<file path="config.mk">
export PLATFORM = asap7
export DESIGN_NAME = driver_sout_reader_flat
export DESIGN_NICKNAME = d
export VERILOG_FILES = /design/src/rtl/driver_sout_reader_if.sv /design/src/rtl/driver_sout_reader.sv /design/src/flat_wrapper.sv
export SDC_FILE = /design/constraint.sdc
export NUM_CORES = 1
export LEC_CHECK = 0
export BUFFER_PORTS_ARGS = -buffer_cell BUFx2_ASAP7_75t_R
export CORE_ASPECT_RATIO = 0.75
export CORE_MARGIN = 1.2
export CORE_UTILIZATION = 60
export CORNER = BC
export CTS_BUF_LIST = BUFx4_ASAP7_75t_R
export DETAILED_ROUTE_END_ITERATION = 16
export PLACE_DENSITY_LB_ADDON = 0.2
export SKIP_CTS_REPAIR_TIMING = 1
export SLEW_MARGIN = 25
export SYNTH_ARGS = -nofsm -noshare
export SYNTH_HDL_FRONTEND = slang
export SYNTH_SLANG_ARGS = --single-unit
</file>
<file path="constraint.sdc">
# times in ps, capacitances in fF
create_clock -name clk -period 310 [get_ports clk]
set_input_delay 46.5 -clock clk [delete_from_list [all_inputs] [get_ports clk]]
set_output_delay 46.5 -clock clk [all_outputs]
set_load 2 [all_outputs]
</file>
<file path="src/rtl/driver_sout_reader_if.sv">
// Bus between the SOUT read-back receiver and its controlling/observing logic.
// The master side drives sweep control and the driver serial lines; the slave side is the reader.
interface driver_sout_reader_if #(
  parameter int NB_DRIVERS = 30,
  parameter int DATA_WIDTH = 48
);
  logic                  start;
  logic                  abort;
  logic [DATA_WIDTH-1:0] expected;
  logic                  driver_sclk;
  logic                  driver_sout;
  logic [4:0]            driver_sout_mux;
  logic                  busy;
  logic                  done;
  logic [NB_DRIVERS-1:0] error_mask;
  logic [NB_DRIVERS-1:0] timeout_mask;
  logic [DATA_WIDTH-1:0] last_word;

  modport master (
    output start, abort, expected, driver_sclk, driver_sout,
    input  driver_sout_mux, busy, done, error_mask, timeout_mask, last_word
  );

  modport slave (
    input  start, abort, expected, driver_sclk, driver_sout,
    output driver_sout_mux, busy, done, error_mask, timeout_mask, last_word
  );
endinterface

</file>
<file path="src/rtl/driver_sout_reader.sv">
// Steps the SOUT mux over every LED driver, captures each SOUT word on SCLK rising edges
// and flags drivers whose read-back differs from the expected word or never clocks.
//
// state   | meaning
// IDLE    | waiting for start
// SELECT  | drive mux with current index, load settle counter
// SETTLE  | wait for the mux output to settle, sclk edges ignored
// SHIFT   | capture DATA_WIDTH bits MSB-first, watch for timeout
// COMPARE | store captured word, flag mismatch
// NEXT    | advance index or finish the sweep
module driver_sout_reader #(
  parameter int NB_DRIVERS     = 30,
  parameter int DATA_WIDTH     = 48,
  parameter int SETTLE_CYCLES  = 4,
  parameter int TIMEOUT_CYCLES = 65535
) (
  input logic                  clk,
  input logic                  nrst,
  driver_sout_reader_if.slave  bus
);

  localparam int SW = $clog2(SETTLE_CYCLES + 1);
  localparam int BW = $clog2(DATA_WIDTH + 1);
  localparam int TW = $clog2(TIMEOUT_CYCLES + 1);

  localparam logic [SW-1:0] SETTLE_LOAD = SW'(SETTLE_CYCLES);
  localparam logic [BW-1:0] BIT_LAST    = BW'(DATA_WIDTH - 1);
  localparam logic [TW-1:0] TMO_LAST    = TW'(TIMEOUT_CYCLES - 1);
  localparam logic [4:0]    IDX_LAST    = 5'(NB_DRIVERS - 1);

  typedef enum logic [2:0] {
    S_IDLE, S_SELECT, S_SETTLE, S_SHIFT, S_COMPARE, S_NEXT
  } state_t;

  state_t                state_q, state_d;
  logic [4:0]            idx_q, idx_d;
  logic [4:0]            mux_q, mux_d;
  logic [SW-1:0]         settle_q, settle_d;
  logic [BW-1:0]         bit_q, bit_d;
  logic [TW-1:0]         tmo_q, tmo_d;
  logic [DATA_WIDTH-1:0] shift_q, shift_d;
  logic [DATA_WIDTH-1:0] exp_q, exp_d;
  logic [DATA_WIDTH-1:0] last_q, last_d;
  logic [NB_DRIVERS-1:0] err_q, err_d;
  logic [NB_DRIVERS-1:0] tmask_q, tmask_d;
  logic                  busy_q, busy_d;
  logic                  done_q, done_d;
  logic                  sclk_q;
  logic                  sclk_rise;

  assign sclk_rise = bus.driver_sclk & ~sclk_q;

  always_ff @(posedge clk or negedge nrst) begin
    if (!nrst) begin
      state_q  <= S_IDLE;
      idx_q    <= '0;
      mux_q    <= '0;
      settle_q <= '0;
      bit_q    <= '0;
      tmo_q    <= '0;
      shift_q  <= '0;
      exp_q    <= '0;
      last_q   <= '0;
      err_q    <= '0;
      tmask_q  <= '0;
      busy_q   <= 1'b0;
      done_q   <= 1'b0;
      sclk_q   <= 1'b0;
    end else begin
      state_q  <= state_d;
      idx_q    <= idx_d;
      mux_q    <= mux_d;
      settle_q <= settle_d;
      bit_q    <= bit_d;
      tmo_q    <= tmo_d;
      shift_q  <= shift_d;
      exp_q    <= exp_d;
      last_q   <= last_d;
      err_q    <= err_d;
      tmask_q  <= tmask_d;
      busy_q   <= busy_d;
      done_q   <= done_d;
      sclk_q   <= bus.driver_sclk;
    end
  end

  always_comb begin
    state_d  = state_q;
    idx_d    = idx_q;
    mux_d    = mux_q;
    settle_d = settle_q;
    bit_d    = bit_q;
    tmo_d    = tmo_q;
    shift_d  = shift_q;
    exp_d    = exp_q;
    last_d   = last_q;
    err_d    = err_q;
    tmask_d  = tmask_q;
    busy_d   = busy_q;
    done_d   = 1'b0;

    // Abort overrides everything, including a simultaneous start; masks and mux are kept.
    if (bus.abort) begin
      state_d = S_IDLE;
      busy_d  = 1'b0;
    end else begin
      case (state_q)
        S_IDLE: begin
          if (bus.start) begin
            exp_d   = bus.expected;
            err_d   = '0;
            tmask_d = '0;
            idx_d   = '0;
            busy_d  = 1'b1;
            state_d = S_SELECT;
          end
        end
        S_SELECT: begin
          mux_d    = idx_q;
          settle_d = SETTLE_LOAD;
          state_d  = S_SETTLE;
        end
        S_SETTLE: begin
          if (settle_q <= SW'(1)) begin
            bit_d   = '0;
            shift_d = '0;
            tmo_d   = '0;
            state_d = S_SHIFT;
          end else begin
            settle_d = settle_q - SW'(1);
          end
        end
        S_SHIFT: begin
          // An edge on the threshold cycle still counts and restarts the timeout.
          if (sclk_rise) begin
            shift_d = {shift_q[DATA_WIDTH-2:0], bus.driver_sout};
            bit_d   = bit_q + BW'(1);
            tmo_d   = '0;
            if (bit_q == BIT_LAST) state_d = S_COMPARE;
          end else if (tmo_q == TMO_LAST) begin
            tmask_d[idx_q] = 1'b1;
            err_d[idx_q]   = 1'b1;
            state_d        = S_NEXT;
          end else begin
            tmo_d = tmo_q + TW'(1);
          end
        end
        S_COMPARE: begin
          last_d       = shift_q;
          err_d[idx_q] = (shift_q != exp_q);
          state_d      = S_NEXT;
        end
        S_NEXT: begin
          if (idx_q == IDX_LAST) begin
            busy_d  = 1'b0;
            done_d  = 1'b1;
            state_d = S_IDLE;
          end else begin
            idx_d   = idx_q + 5'd1;
            state_d = S_SELECT;
          end
        end
        default: state_d = S_IDLE;
      endcase
    end
  end

  assign bus.driver_sout_mux = mux_q;
  assign bus.busy            = busy_q;
  assign bus.done            = done_q;
  assign bus.error_mask      = err_q;
  assign bus.timeout_mask    = tmask_q;
  assign bus.last_word       = last_q;

endmodule

</file>
<file path="src/flat_wrapper.sv">
// flat-port wrapper written by rule: the top's interface ports become plain ports
module driver_sout_reader_flat 
#(
  parameter int NB_DRIVERS     = 30,
  parameter int DATA_WIDTH     = 48,
  parameter int SETTLE_CYCLES  = 4,
  parameter int TIMEOUT_CYCLES = 65535
)
  (clk, nrst, bus_start, bus_abort, bus_expected, bus_driver_sclk, bus_driver_sout, bus_driver_sout_mux, bus_busy, bus_done, bus_error_mask, bus_timeout_mask, bus_last_word);
  driver_sout_reader_if #(.NB_DRIVERS(NB_DRIVERS), .DATA_WIDTH(DATA_WIDTH)) bus_i ();
  input logic clk;
  input logic nrst;
  input wire logic [$bits(bus_i.start)-1:0] bus_start;
  input wire logic [$bits(bus_i.abort)-1:0] bus_abort;
  input wire logic [$bits(bus_i.expected)-1:0] bus_expected;
  input wire logic [$bits(bus_i.driver_sclk)-1:0] bus_driver_sclk;
  input wire logic [$bits(bus_i.driver_sout)-1:0] bus_driver_sout;
  output wire logic [$bits(bus_i.driver_sout_mux)-1:0] bus_driver_sout_mux;
  output wire logic [$bits(bus_i.busy)-1:0] bus_busy;
  output wire logic [$bits(bus_i.done)-1:0] bus_done;
  output wire logic [$bits(bus_i.error_mask)-1:0] bus_error_mask;
  output wire logic [$bits(bus_i.timeout_mask)-1:0] bus_timeout_mask;
  output wire logic [$bits(bus_i.last_word)-1:0] bus_last_word;
  assign bus_i.start = bus_start;
  assign bus_i.abort = bus_abort;
  assign bus_i.expected = bus_expected;
  assign bus_i.driver_sclk = bus_driver_sclk;
  assign bus_i.driver_sout = bus_driver_sout;
  assign bus_driver_sout_mux = bus_i.driver_sout_mux;
  assign bus_busy = bus_i.busy;
  assign bus_done = bus_i.done;
  assign bus_error_mask = bus_i.error_mask;
  assign bus_timeout_mask = bus_i.timeout_mask;
  assign bus_last_word = bus_i.last_word;
  driver_sout_reader #(.NB_DRIVERS(NB_DRIVERS), .DATA_WIDTH(DATA_WIDTH), .SETTLE_CYCLES(SETTLE_CYCLES), .TIMEOUT_CYCLES(TIMEOUT_CYCLES)) u_core (.clk(clk), .nrst(nrst), .bus(bus_i));
endmodule
</file>
* Yosys cells after proc, flatten, opt, wreduce, memory -nomap -nowiden
Cells that the tools add are included.
Widths: inputs -> output; s select.
** Storage, ports and cells
- Memories :: 0
- ROM bits :: 0
- RAM bits :: 0
- Register bits :: 245
- Word-level logic and storage cells :: 107
- Bits in latches :: 0
** Cells by class
- Order comparisons :: 3
- Multipliers :: 0
- Bitwise logic cells :: 5
- Muxes and demuxes :: 40
- Eq/ne operators :: 22
- Reduce and logical (&&, ||, !) cells :: 19
- Div/mod/pow operators :: 0
- Shift-type cells :: 0
- Add/sub/neg operators :: 4
** Operators with widths (count)
- $mux 30 :: 5
- $mux 48 :: 2
- $pmux 48 s2 :: 1
- $pmux 30 s3 :: 1
- $or 30x30->30 :: 2
- $pmux 30 s2 :: 1
- $mux 16 :: 3
- $ne 48x48->1 :: 1
- $pmux 16 s2 :: 1
- $bwmux 30 :: 1
- $mux 3 :: 7
- $pmux 3 s6 :: 1
- $add 16x1->16 const B :: 1
- $eq 16x16->1 const B :: 1
- $reduce_and 4->1 :: 4
- $mux 6 :: 2
- $pmux 6 s2 :: 1
- $mux 5 :: 2
- $pmux 5 s2 :: 1
- $reduce_and 5->1 :: 2
- $ne 3x2->1 const B :: 3
- $reduce_and 3->1 :: 3
- $mux 1 :: 8
- $ne 2x2->1 const B :: 4
- 25 further kinds :: 35

* Depth between registers and ports, before layout
Gate-level depths: netlist (run 1).
- Depth in word-level cells :: 8
- Mapped depth :: 9
- Depth with buffers taken out :: 6

* Worst setup path before layout (run 1)
No wires, ideal clock.
- Kind :: register -> register
- Start point :: register u_core.tmo_q[4]
- End point :: register u_core.err_q[0], in the netlist u_core.bus.error_mask[0]
- Buffers on the path :: 1
- Stages on the path, launching flop included :: 8
- Arrival :: 230.0 ps
- Clock period less this slack :: 244.9 ps
- Path slack :: 65.1 ps
- Cells stage by stage :: DFFASRHQNx1 OR4x1 OR5x1 OA21x2 NOR3x2 OA211x2 BUFx2 AO32x1
** Between the ends
- Cells in the longest elaborated chain, start to end :: 3
** RTL lines
- start: declaration :: line driver_sout_reader.sv:40 : logic [TW-1:0] tmo_q, tmo_d;
- start signal: assignment :: line driver_sout_reader.sv:75 : tmo_q <= tmo_d;
- $eq 16x16->1 :: line driver_sout_reader.sv:140 : end else if (tmo_q == TMO_LAST) begin
- $ne 2x1->1 (no line)
- $reduce_and 5->1 (no line)
- end signal: assignment :: line driver_sout_reader.sv:79 : err_q <= err_d;
- end: declaration :: line driver_sout_reader.sv:44 : logic [NB_DRIVERS-1:0] err_q, err_d;
No other way between the ends.
A chain may end at the register's enable or synchronous reset.

* Worst setup path after layout (run 1)
- Start point :: register u_core.tmo_q[4]
- End point :: register u_core.err_q[19], in the netlist u_core.bus.error_mask[19]
The elaborated chain is that of the path after synthesis.

==> key figures, run 1 <==
Cells and area
  • Area taken by multi-input logic gates: 67.5 um2
  • Utilization after layout: 75.0%
  • Fin nets: 1661
  • Most frequent cells in the layout: BUFx2, DFFASRHQNx1, TIEHIx1, INVx1, OA21x2
  • Share of cells above drive strength 1: 33.7%
  • Post-Layout Cell Count: 1734
  • Antenna Cells: 0
  • FILL cells: 1353
  • Area Growth Syn to Fin: 21.8%
  • Most common cell after layout, fill and taps aside: BUFx2
  • Seq. cell area: 92.9 um2

Setup path
  • CP Capture Type: flop
  • Crit. path cell count: 6
  • CP startpoint: u_core.tmo_q[4]
  • Crit-path cells: OR4x1 > OR5x1 > OA21x2 > NOR3x2 > OA211x2 > AO32x1
  • CP max FO: 30
  • CP delay by family, top: compound AO/OA/AOI/OAI gates
  • Largest stage delay, worst path: 54 ps
  • Reg-to-Reg Start: u_core.tmo_q[4]
  • Reg2Reg Depth: 6
  • Setup crit start kind: flop
  • CP endpoint: u_core.bus.error_mask[19]
  • Arr. time, crit path: 335 ps
  • Req. time, crit path: 364 ps
  • CP Class: flop to flop
  • Worst r2r dst: u_core.bus.error_mask[19]
  • CP Buf/Inv Count: 0
  • R2r setup slk: 28 ps
  • Critical-path top delay cell: DFFASRHQNx1

Timing
  • Max Fclk: 3.55 GHz
  • Fin. max-slew vios: 0
  • Setup TNS: 0 ps
  • Final hold violations: 0
  • Final worst clock skew: 6.10 ps
  • Fin crit share: 90.8%
  • Final setup fails: 0
  • Slew @ Worst Pin: 127 ps
  • RSZ-0062 raised after global routing: no
  • Crit path time final: 282 ps
  • Rel. slew slack: 60.4%

Clock tree
  • Cts bufs inserted: 41
  • Reg clk slew, reported paths: 13 ps
  • Max H-tree Level: 2
  • Clock Tree Root: BUFx4
  • Sink Count: 245
  • CTS max path bufs: 3
  • TritonCTS clock tree: done
  • Clock latency on the worst-skew pair: 71 ps

GRT
  • First-pass GRT wire length: 5570 um
  • GRT Overall Usage: 11.5%
  • Number of global-route vias before repair: 10576
  • Largest net degree at the start of global routing: 56
  • Grt ovf: 0

Routing
  • DR iter-0 viols: 367
  • Avg WL per Cell: 2.13 um
  • Via/cell ratio: 7.12
  • Routed Antenna Nets: 0
  • Final WL: 3690 um
  • DR vias: 12344
  • TritonRoute pass-1 iters: 4
  • Drc violations: 0

Power and ir drop
  • Worst IR drop on VDD: 0.00605 V
  • P_leak: 98.0 nW
  • PwrDens: 20800 nW/um2

Synthesis
  • Mapped Cells: 1096
  • Sequential-to-total area share from yosys stat: 54.2%
  • Synthesis Warnings: 1
  • Synth unique cells: 30
  • FF+latch count, synth: 245
  • Synthesized cell area: 171 um2
  • Syn_area_per_cell: 0.156 um2

Floorplan
  • Die width: 21.9 um
  • Die area: 373 um2
  • Std-Cell Core Area: 278 um2
  • Rows: 53
  • Starting Density: 61.6%
  • Die H: 17.0 um
  • Boundary Pins: 169

Flow run
  • Max cap viols: 0

Placed design
  • Detail Placement HPWL: 2620 um
  • Cell count after placement: 1576
  • IO Port Bufs: 168
  • Placer congestion estimate: 0.569

Worst hold path
  • Hold path depth: 3
  • Hold Crit Class: input pin to flop

Status
  • Status: finished, final reports clean
metal layers:
metal  up-vias  wire length [um]  global-route usage (%)
M5           0               132                    2.73
M2        6713              1310                    30.1
M7           -                 0                       0
M3        1078              1680                    20.6
M4         172               572                    3.74
M1        4381                 -                       -
M6           0                 0                       0
flip-flops by register name, summed over array words and instances (netlist names):
name	count
u_core.shift_q	48
u_core.sclk_q	1
u_core.settle_q	3
u_core.bus.done	1
u_core.state_q	3
u_core.bus.last_word	48
u_core.bus.error_mask	30
u_core.tmo_q	16
u_core.idx_q	5
u_core.bit_q	6
u_core.bus.driver_sout_mux	5
u_core.bus.busy	1
u_core.bus.timeout_mask	30
u_core.exp_q	48
how the worst min path moves through the flow:
stage | startpoint | to | slack [ps]
3_3_place_gp | u_core.bus.timeout_mask[23] | u_core.bus.timeout_mask[23] | 42
2_1_floorplan | nrst | u_core.bit_q[0] | 30
5_1_grt | bus_expected[3] | u_core.exp_q[3] | -0.2
4_1_cts | bus_driver_sclk | u_core.sclk_q | -24
3_5_place_dp | u_core.bus.timeout_mask[23] | u_core.bus.timeout_mask[23] | 43
6_report | bus_expected[3] | u_core.exp_q[3] | 3
cells by family (layout without fill, tap and decap cells):
| logic type | count (synthesis) | count (layout) | synth area share, % |
|---|---|---|---|
| other | 1 | 245 | 0.0255 |
| AO/OA/AOI/OAI | 285 | 285 | 18.3 |
| buffers and inverters | 208 | 496 | 6.46 |
| XOR/XNOR | 55 | 55 | 5.15 |
| AND/OR/NAND/NOR | 302 | 302 | 15.9 |
| flip-flops | 245 | 245 | 54.2 |
stage by stage:
| step | setup slack, ps | hold slack [ps] | cell area [um2] | total power, mW |
|---|---|---|---|---|
| 6_report | 28.4 | 3.05 | 209 | 4.34 |
| 5_1_grt | 21.1 | -0.232 | 209 | 4.48 |
| 4_1_cts | 32.5 | -23.8 | 202 | 4.31 |
| 3_5_place_dp | 37.3 | 42.9 | 196 | 3.47 |
| 3_3_place_gp | 40.5 | 42.1 | 196 | 3.45 |
| 2_1_floorplan | 65.1 | 29.6 | 182 | 3.14 |
worst min-delay path: stages:
cell,delay (ps)
BUFx2,10
BUFx2,12
AO21x1,14
area by class of cell:
class	count	area share, %
clock buffers	55	2.69
repair buffers	288	10.5
well taps	106	1.48
tie cells	245	5.14
inverters	144	3.03
clock inverters	9	0.259
multi-input cells	642	32.4
flip-flops and latches	245	44.5
cell usage after synthesis:
cell / n / area, um2
TIEHIx1: 1 / 0.0437
AND3x1: 23 / 2.01
BUFx4f: 1 / 0.117
OR3x2: 1 / 0.102
INVx1: 143 / 6.25
AND4x1: 3 / 0.306
NOR3x2: 1 / 0.292
OR5x1: 8 / 0.933
AND2x2: 26 / 2.27
AOI211x1: 3 / 0.525
AOI21x1: 10 / 1.17
AO21x1: 84 / 7.35
OA21x2: 92 / 9.39
OAI22x1: 48 / 7.00
INVx2: 1 / 0.0583
BUFx2: 60 / 4.37
NOR2x1: 91 / 7.96
DFFASRHQNx1: 245 / 92.9
NOR3x1: 1 / 0.160
OR4x1: 19 / 1.94
NAND2x1: 89 / 7.79
OR2x2: 12 / 1.05
BUFx3: 3 / 0.262
AO22x1: 17 / 2.23
AO32x1: 13 / 1.52
OR3x1: 28 / 2.45
XNOR2x2: 3 / 0.481
XOR2x2: 52 / 8.34
OA211x2: 5 / 0.583
OAI21x1: 13 / 1.52
power breakdown:
group | internal, mW | switching, mW | total, mW
Sequential | 1.45 | 0.377 | 1.83
Clock | 0.428 | 0.422 | 0.849
Combinational | 0.911 | 0.758 | 1.67
No activity file was read; power rests on OpenSTA's default activity.
==> run 2, diff against run 1 <==
BUFFER_PORTS_ARGS = -buffer_cell BUFx3_ASAP7_75t_R   (was -buffer_cell BUFx2_ASAP7_75t_R)
CORE_UTILIZATION = 44   (was 60)
GPL_TIMING_DRIVEN = 0   (was unset)
==> run 2 against run 1 <==
Compared with the run above:
- non-clock buffer count is 50 higher
- design area is 3.5% higher
- clock-buffer cell count is 13 higher
- sequential share of layout area is 1.5 points lower
- first-iteration DRC count is 12% lower
- routed wire length is 7.9% higher
- largest power group unchanged
- combinational power is 4% higher
- total power is 4.0% higher
- worst hold slack better by 2.8 ps
- register-to-register slack better by 7 ps
- critical path depth is 1 higher
==> key figures, run 2 (synthesized netlist as in run 1, its figures left out) <==
Placed design
  • Placed Instance Area: 201 um2 (+2.8%)
  • IO Port Bufs: 168 (unchanged)
  • Pre-CTS WS: 38.4 ps (+1.20 ps)
  • Detail Placement HPWL: 2910 um (+11%)
  • Placer congestion estimate: 0.576 (+1.1%)

Worst hold path
  • Hold Crit Class: input pin to asynchronous set/reset pin

GRT
  • Grt ovf: 0 (unchanged)
  • First-pass GRT wire length: 6000 um (+7.8%)
  • M2 usage: 24.4% (-5.7 points)
  • Largest net degree at the start of global routing: 99 (+77%)
  • Number of global-route vias before repair: 10706 (+1.2%)
  • GRT Overall Usage: 9.54% (-2.0 points)
  • M4 global-route usage: 3.29% (-0.45 points)
  • GR peak layer: M2
  • GR Util M3: 16.9% (-3.7 points)

Clock tree
  • Sink Count: 245 (unchanged)
  • Clock latency on the worst-skew pair: 72 ps (about the same)
  • TritonCTS clock tree: done
  • CTS max path bufs: 3 (unchanged)
  • Max H-tree Level: 2 (unchanged)
  • Cts bufs inserted: 42 (+2.4%)
  • Reg clk slew, reported paths: 13 ps (about the same)
  • Clock Tree Root: BUFx4

Timing
  • Slew @ Worst Pin: 179 ps (+52.6 ps)
  • Final Worst Setup Slack: 35.2 ps (+6.85 ps)
  • Fin. max-slew vios: 0 (unchanged)
  • Max Fclk: 3.64 GHz (+2.5%)
  • Final hold violations: 0 (unchanged)
  • Crit path time final: 275 ps (-6.85 ps)
  • Fin crit share: 88.6% (-2.2 points)
  • Final setup fails: 0 (unchanged)
  • Rel. slew slack: 44.0% (-16 points)
  • Setup TNS: 0 ps (unchanged)
  • RSZ-0062 raised after global routing: no
  • Final worst clock skew: 5.75 ps (-0.350 ps)

Cells and area
  • Area Growth Syn to Fin: 26.1%
  • Utilization after layout: 56.8% (-18 points)
  • Post-route cell area: 216 um2 (+3.5%)
  • Antenna Cells: 0 (unchanged)
  • Most frequent cells in the layout: DFFASRHQNx1, TIEHIx1, BUFx3, BUFx2, INVx1
  • Fin nets: 1712 (+3.1%)
  • Share of cells above drive strength 1: 35.9% (+2.2 points)

Setup path
  • Largest stage delay, worst path: 55 ps (about the same)
  • CP max FO: 10 (-67%)
  • CP Capture Type: flop
  • Reg2Reg Depth: 7 (+1)
  • CP startpoint: u_core.tmo_q[4]
  • Arr. time, crit path: 331 ps (-5 ps)
  • Setup crit start kind: flop
  • R2r setup slk: 35 ps (+7 ps)
  • Crit-path cells: OR4x1 > OR5x1 > OA21x2 > NOR3x2 > OA211x2 > BUFx2 > AO22x1
  • CP delay by family, top: simple AND/OR/NAND/NOR gates
  • Reg-to-Reg Start: u_core.tmo_q[4]
  • Req. time, crit path: 366 ps (+2 ps)
  • Critical-path top delay cell: DFFASRHQNx1
  • CP Buf/Inv Count: 1 (+1)
  • Worst r2r dst: u_core.bus.error_mask[29]
  • CP Class: flop to flop

Floorplan
  • Boundary Pins: 169 (unchanged)
  • Starting Density: 45.0% (-17 points)
  • Std-Cell Core Area: 381 um2 (+37%)
  • Die area: 491 um2 (+32%)
  • Die H: 19.5 um (+14%)
  • Rows: 62 (+17%)
  • Die width: 25.2 um (+15%)

Routing
  • DR iter-0 viols: 324 (-12%)
  • Via/cell ratio: 6.88 (-3.4%)
  • Drc violations: 0 (unchanged)
  • Avg WL per Cell: 2.20 um (+3.2%)
  • Routed Antenna Nets: 0 (unchanged)
  • DR vias: 12465 (+0.98%)
  • Final WL: 3980 um (+7.9%)
  • TritonRoute pass-1 iters: 4 (unchanged)

Power and ir drop
  • Total power draw: 4.52 mW (+4.0%)
  • P_leak: 106 nW (+7.9%)
  • Int Pwr: 2.93 mW (+5.2%)
  • Clock power frac: 21.3% (+1.8 points)
  • Logic pwr share: 38.5% (about the same)
  • PwrDens: 20900 nW/um2 (+0.49%)
  • Worst IR drop on VDD: 0.00832 V (+38%)
  • Share of power burned in registers: 40.2% (-1.8 points)
  • Sw frac: 35.1% (-0.75 points)
  • Psw: 1.59 mW (+1.9%)

Flow run
  • Max cap viols: 0 (unchanged)

Status
  • Status: finished, final reports clean
## run 2: worst min-delay path, delay by kind of cell
family,cells,cell delay (ps)
buf+inv,3,41
## run 2: layout make-up
class	instances	area (um2)
fill	2015	165
sequential	245	92.9
multi-input combinational	642	67.4
timing repair buffer	274	23.0
tie	245	10.7
clock buffer	68	6.94
inverter	144	6.31
buffer	64	4.75
tap	124	3.62
clock inverter	7	0.423
## run 2: power by group through the flow
stage / Sequential (mW) / Combinational [mW] / Clock (mW)
6_report: 1.82 / 1.74 / 0.961
3_3_place_gp: 1.84 / 1.70 / 0
2_1_floorplan: 1.79 / 1.35 / 0
4_1_cts: 1.82 / 1.72 / 0.973
5_1_grt: 1.84 / 1.82 / 1.02
3_5_place_dp: 1.84 / 1.71 / 0
## run 2: routing by layer
layer / routed length [um] / vias to the layer above / share of wire, %
M1: - / 4493 / -
M7: 0 / - / 0
M2: 1610 / 7018 / 40
M4: 430 / 171 / 11
M3: 1760 / 783 / 44
M5: 181 / 0 / 4.5
M6: 0 / 0 / 0
## run 2: how the worst max path moves through the flow
stage          depth (start not counted)                           to
6_report                               7    u_core.bus.error_mask[29]
3_5_place_dp                           7    u_core.bus.error_mask[29]
5_1_grt                                7    u_core.bus.error_mask[12]
4_1_cts                                7    u_core.bus.error_mask[29]
2_1_floorplan                          7     u_core.bus.error_mask[0]
3_3_place_gp                           1  u_core.bus.timeout_mask[12]
## run 2: stage by stage
stage / hold slack [ps] / instances
after floorplan: 29.6 / 1340
after global placement: 42.5 / 1632
after detailed placement: 42.3 / 1634
after CTS: -28.5 / 1709
after global routing: 2.65 / 1813
final: 5.84 / 1813
==> run 3, diff against run 2 <==
RECOVER_POWER = 25   (was unset)
==> run 3 against run 2 <==
Compared with the run above:
- the run now ends with slew limit unresolved
- non-clock buffer count is the same
- highest routed layer unchanged
- clock power is essentially flat
- largest cell class unchanged
- fmax grew 0.12%
- final cell count is the same
- global-route usage is the same
- utilization shrank 0.096 points
- clock skew is essentially flat
- worst hold slack gained 2.9 ps
- clock-buffer cell count is the same
- total power is essentially flat
- routed wire length is essentially flat
- largest power group unchanged
- sequential share of layout area grew 0.073 points
==> key figures, run 3 (synthesized netlist as in run 1, its figures left out) <==
Status
  • Status: complete, but fails checks
  • Failing checks: slew limit

Routing
  • Routed Antenna Nets: 0 (unchanged)
  • TritonRoute pass-1 iters: 4 (unchanged)
  • M3 WL: 1760 um (unchanged)
  • DR iter-0 viols: 324 (unchanged)
  • M4 wire length: 431 um (+0.23%)
  • M2 wire length: 1610 um (about the same)
  • Avg WL per Cell: 2.20 um (about the same)
  • Via/cell ratio: 6.88 (about the same)
  • DR vias: 12469 (+0.032%)
  • Drc violations: 0 (unchanged)
  • Final WL: 3980 um (about the same)

Timing
  • Slew @ Worst Pin: 337 ps (+158 ps)
  • Max Fclk: 3.64 GHz (+0.12%)
  • Fin. max-slew vios: 37 (+37)
  • Setup TNS: 0 ps (unchanged)
  • Crit path time final: 274 ps (-0.323 ps)
  • Final Worst Setup Slack: 35.6 ps (+0.323 ps)
  • Final worst clock skew: 5.76 ps (+0.00334 ps)
  • Final setup fails: 0 (unchanged)
  • Final hold violations: 0 (unchanged)
  • Fin crit share: 88.5% (-0.10 points)
  • Rel. slew slack: -5.27% (-49 points)
  • RSZ-0062 raised after global routing: no

GRT
  • Largest net degree at the start of global routing: 99 (unchanged)
  • GRT Overall Usage: 9.54% (unchanged)
  • First-pass GRT wire length: 6000 um (unchanged)
  • Number of global-route vias before repair: 10706 (unchanged)
  • Grt ovf: 0 (unchanged)

Worst hold path
  • Hold Crit Class: input pin to flop
  • Hold path depth: 3
  • Min-delay src: bus_abort

Clock tree
  • Sink Count: 245 (unchanged)
  • Clock Tree Root: BUFx4
  • Clock latency on the worst-skew pair: 72 ps (about the same)
  • CTS max path bufs: 3 (unchanged)
  • Cts bufs inserted: 42 (unchanged)
  • TritonCTS clock tree: done
  • Reg clk slew, reported paths: 13 ps (about the same)
  • Max H-tree Level: 2 (unchanged)

Cells and area
  • Seq. cell area: 92.9 um2 (unchanged)
  • FILL cells: 2020 (+0.25%)
  • Fin nets: 1712 (unchanged)
  • Area taken by multi-input logic gates: 67.4 um2 (unchanged)
  • Share of cells above drive strength 1: 35.9% (unchanged)
  • Most frequent cells in the layout: DFFASRHQNx1, TIEHIx1, BUFx3, BUFx2, INVx1
  • Area Growth Syn to Fin: 25.9%
  • Antenna Cells: 0 (unchanged)

Placed design
  • Pre-CTS WS: 38.4 ps (unchanged)
  • IO Port Bufs: 168 (unchanged)
  • Detail Placement HPWL: 2910 um (unchanged)
  • Placer congestion estimate: 0.576 (unchanged)

Setup path
  • Crit-path cells: OR4x1 > OR5x1 > OA21x2 > NOR3x2 > OA211x2 > BUFx2 > AO22x1
  • CP Class: flop to flop
  • Reg2Reg Depth: 7 (unchanged)
  • Critical-path top delay cell: DFFASRHQNx1
  • CP delay by family, top: simple AND/OR/NAND/NOR gates
  • Reg-to-Reg Start: u_core.tmo_q[4]
  • CP Buf/Inv Count: 1 (unchanged)
  • CP Capture Type: flop
  • Arr. time, crit path: 330 ps (about the same)
  • Setup crit start kind: flop
  • CP max FO: 10 (unchanged)
  • Crit. path cell count: 7 (unchanged)
  • Largest stage delay, worst path: 55 ps (about the same)
  • Req. time, crit path: 366 ps (about the same)
  • CP startpoint: u_core.tmo_q[4]

Power and ir drop
  • PwrDens: 21000 nW/um2 (+0.15%)
  • Worst IR drop on VDD: 0.00832 V (about the same)
  • P_leak: 105 nW (-0.39%)

Flow run
  • Max cap viols: 0 (unchanged)

Floorplan
  • Std-Cell Core Area: 381 um2 (unchanged)
  • Boundary Pins: 169 (unchanged)
  • Rows: 62 (unchanged)
  • Die H: 19.5 um (unchanged)
  • Die area: 491 um2 (unchanged)
  • Starting Density: 45.0% (unchanged)
  • Die width: 25.2 um (unchanged)
run 3: layout make-up:
type,count,area share [%]
Sequential cell,245,43.1
Buffer,64,2.20
Tie cell,245,4.97
Timing Repair Buffer,274,10.5
Clock inverter,7,0.196
Inverter,144,2.93
Clock buffer,68,3.22
Tap cell,124,1.68
Multi-Input combinational cell,642,31.2
run 3: layer usage:
layer  track usage (%)  part of all wire [%]  vias to the layer above
M1                   -                     -                     4493
M2                24.4                    40                     7016
M3                16.9                    44                      789
M4                3.29                    11                      171
M5                2.83                   4.5                        0
M6                   0                     0                        0
M7                   0                     0                        -
run 3: metrics by stage:
step	hold slack, ps	std cells	total power [mW]	area, um2	utilization, %
finish	8.70	1813	4.52	216	56.7
CTS	-28.5	1709	4.51	208	54.8
detailed placement	42.3	1634	3.55	201	52.8
global route	2.65	1813	4.68	216	56.7
floorplan	29.6	1340	3.14	182	-
global placement	42.5	1632	3.54	200	52.6
run 3: power by group:
part           internal (mW)  switching (mW)  leakage, nW
clock network          0.523           0.438         5.42
logic                  0.960           0.780         73.9
registers               1.45           0.368         26.1
total                   2.93            1.59          105
run 3: final timing paths:
| path | slack, ps | end |
|---|---|---|
| worst max-delay path | 36 | u_core.bus.error_mask[29] |
| worst min-delay path | 9 | u_core.state_q[2] |
| worst max register to register | 36 | u_core.bus.error_mask[29] |
| worst min register to register | 43 | u_core.bus.timeout_mask[20] |
| max in group asynchronous | 53 | u_core.bus.timeout_mask[14] |
| min in group asynchronous | 20 | u_core.tmo_q[2] |
run 3: worst register-to-register path, delay by kind of cell (launching register included):
family / cells / stage delay [ps]
and+or+nand+nor: 3 / 102
AOI/OAI and AO/OA: 3 / 79
DFF: 1 / 55
buffers and inverters: 1 / 25
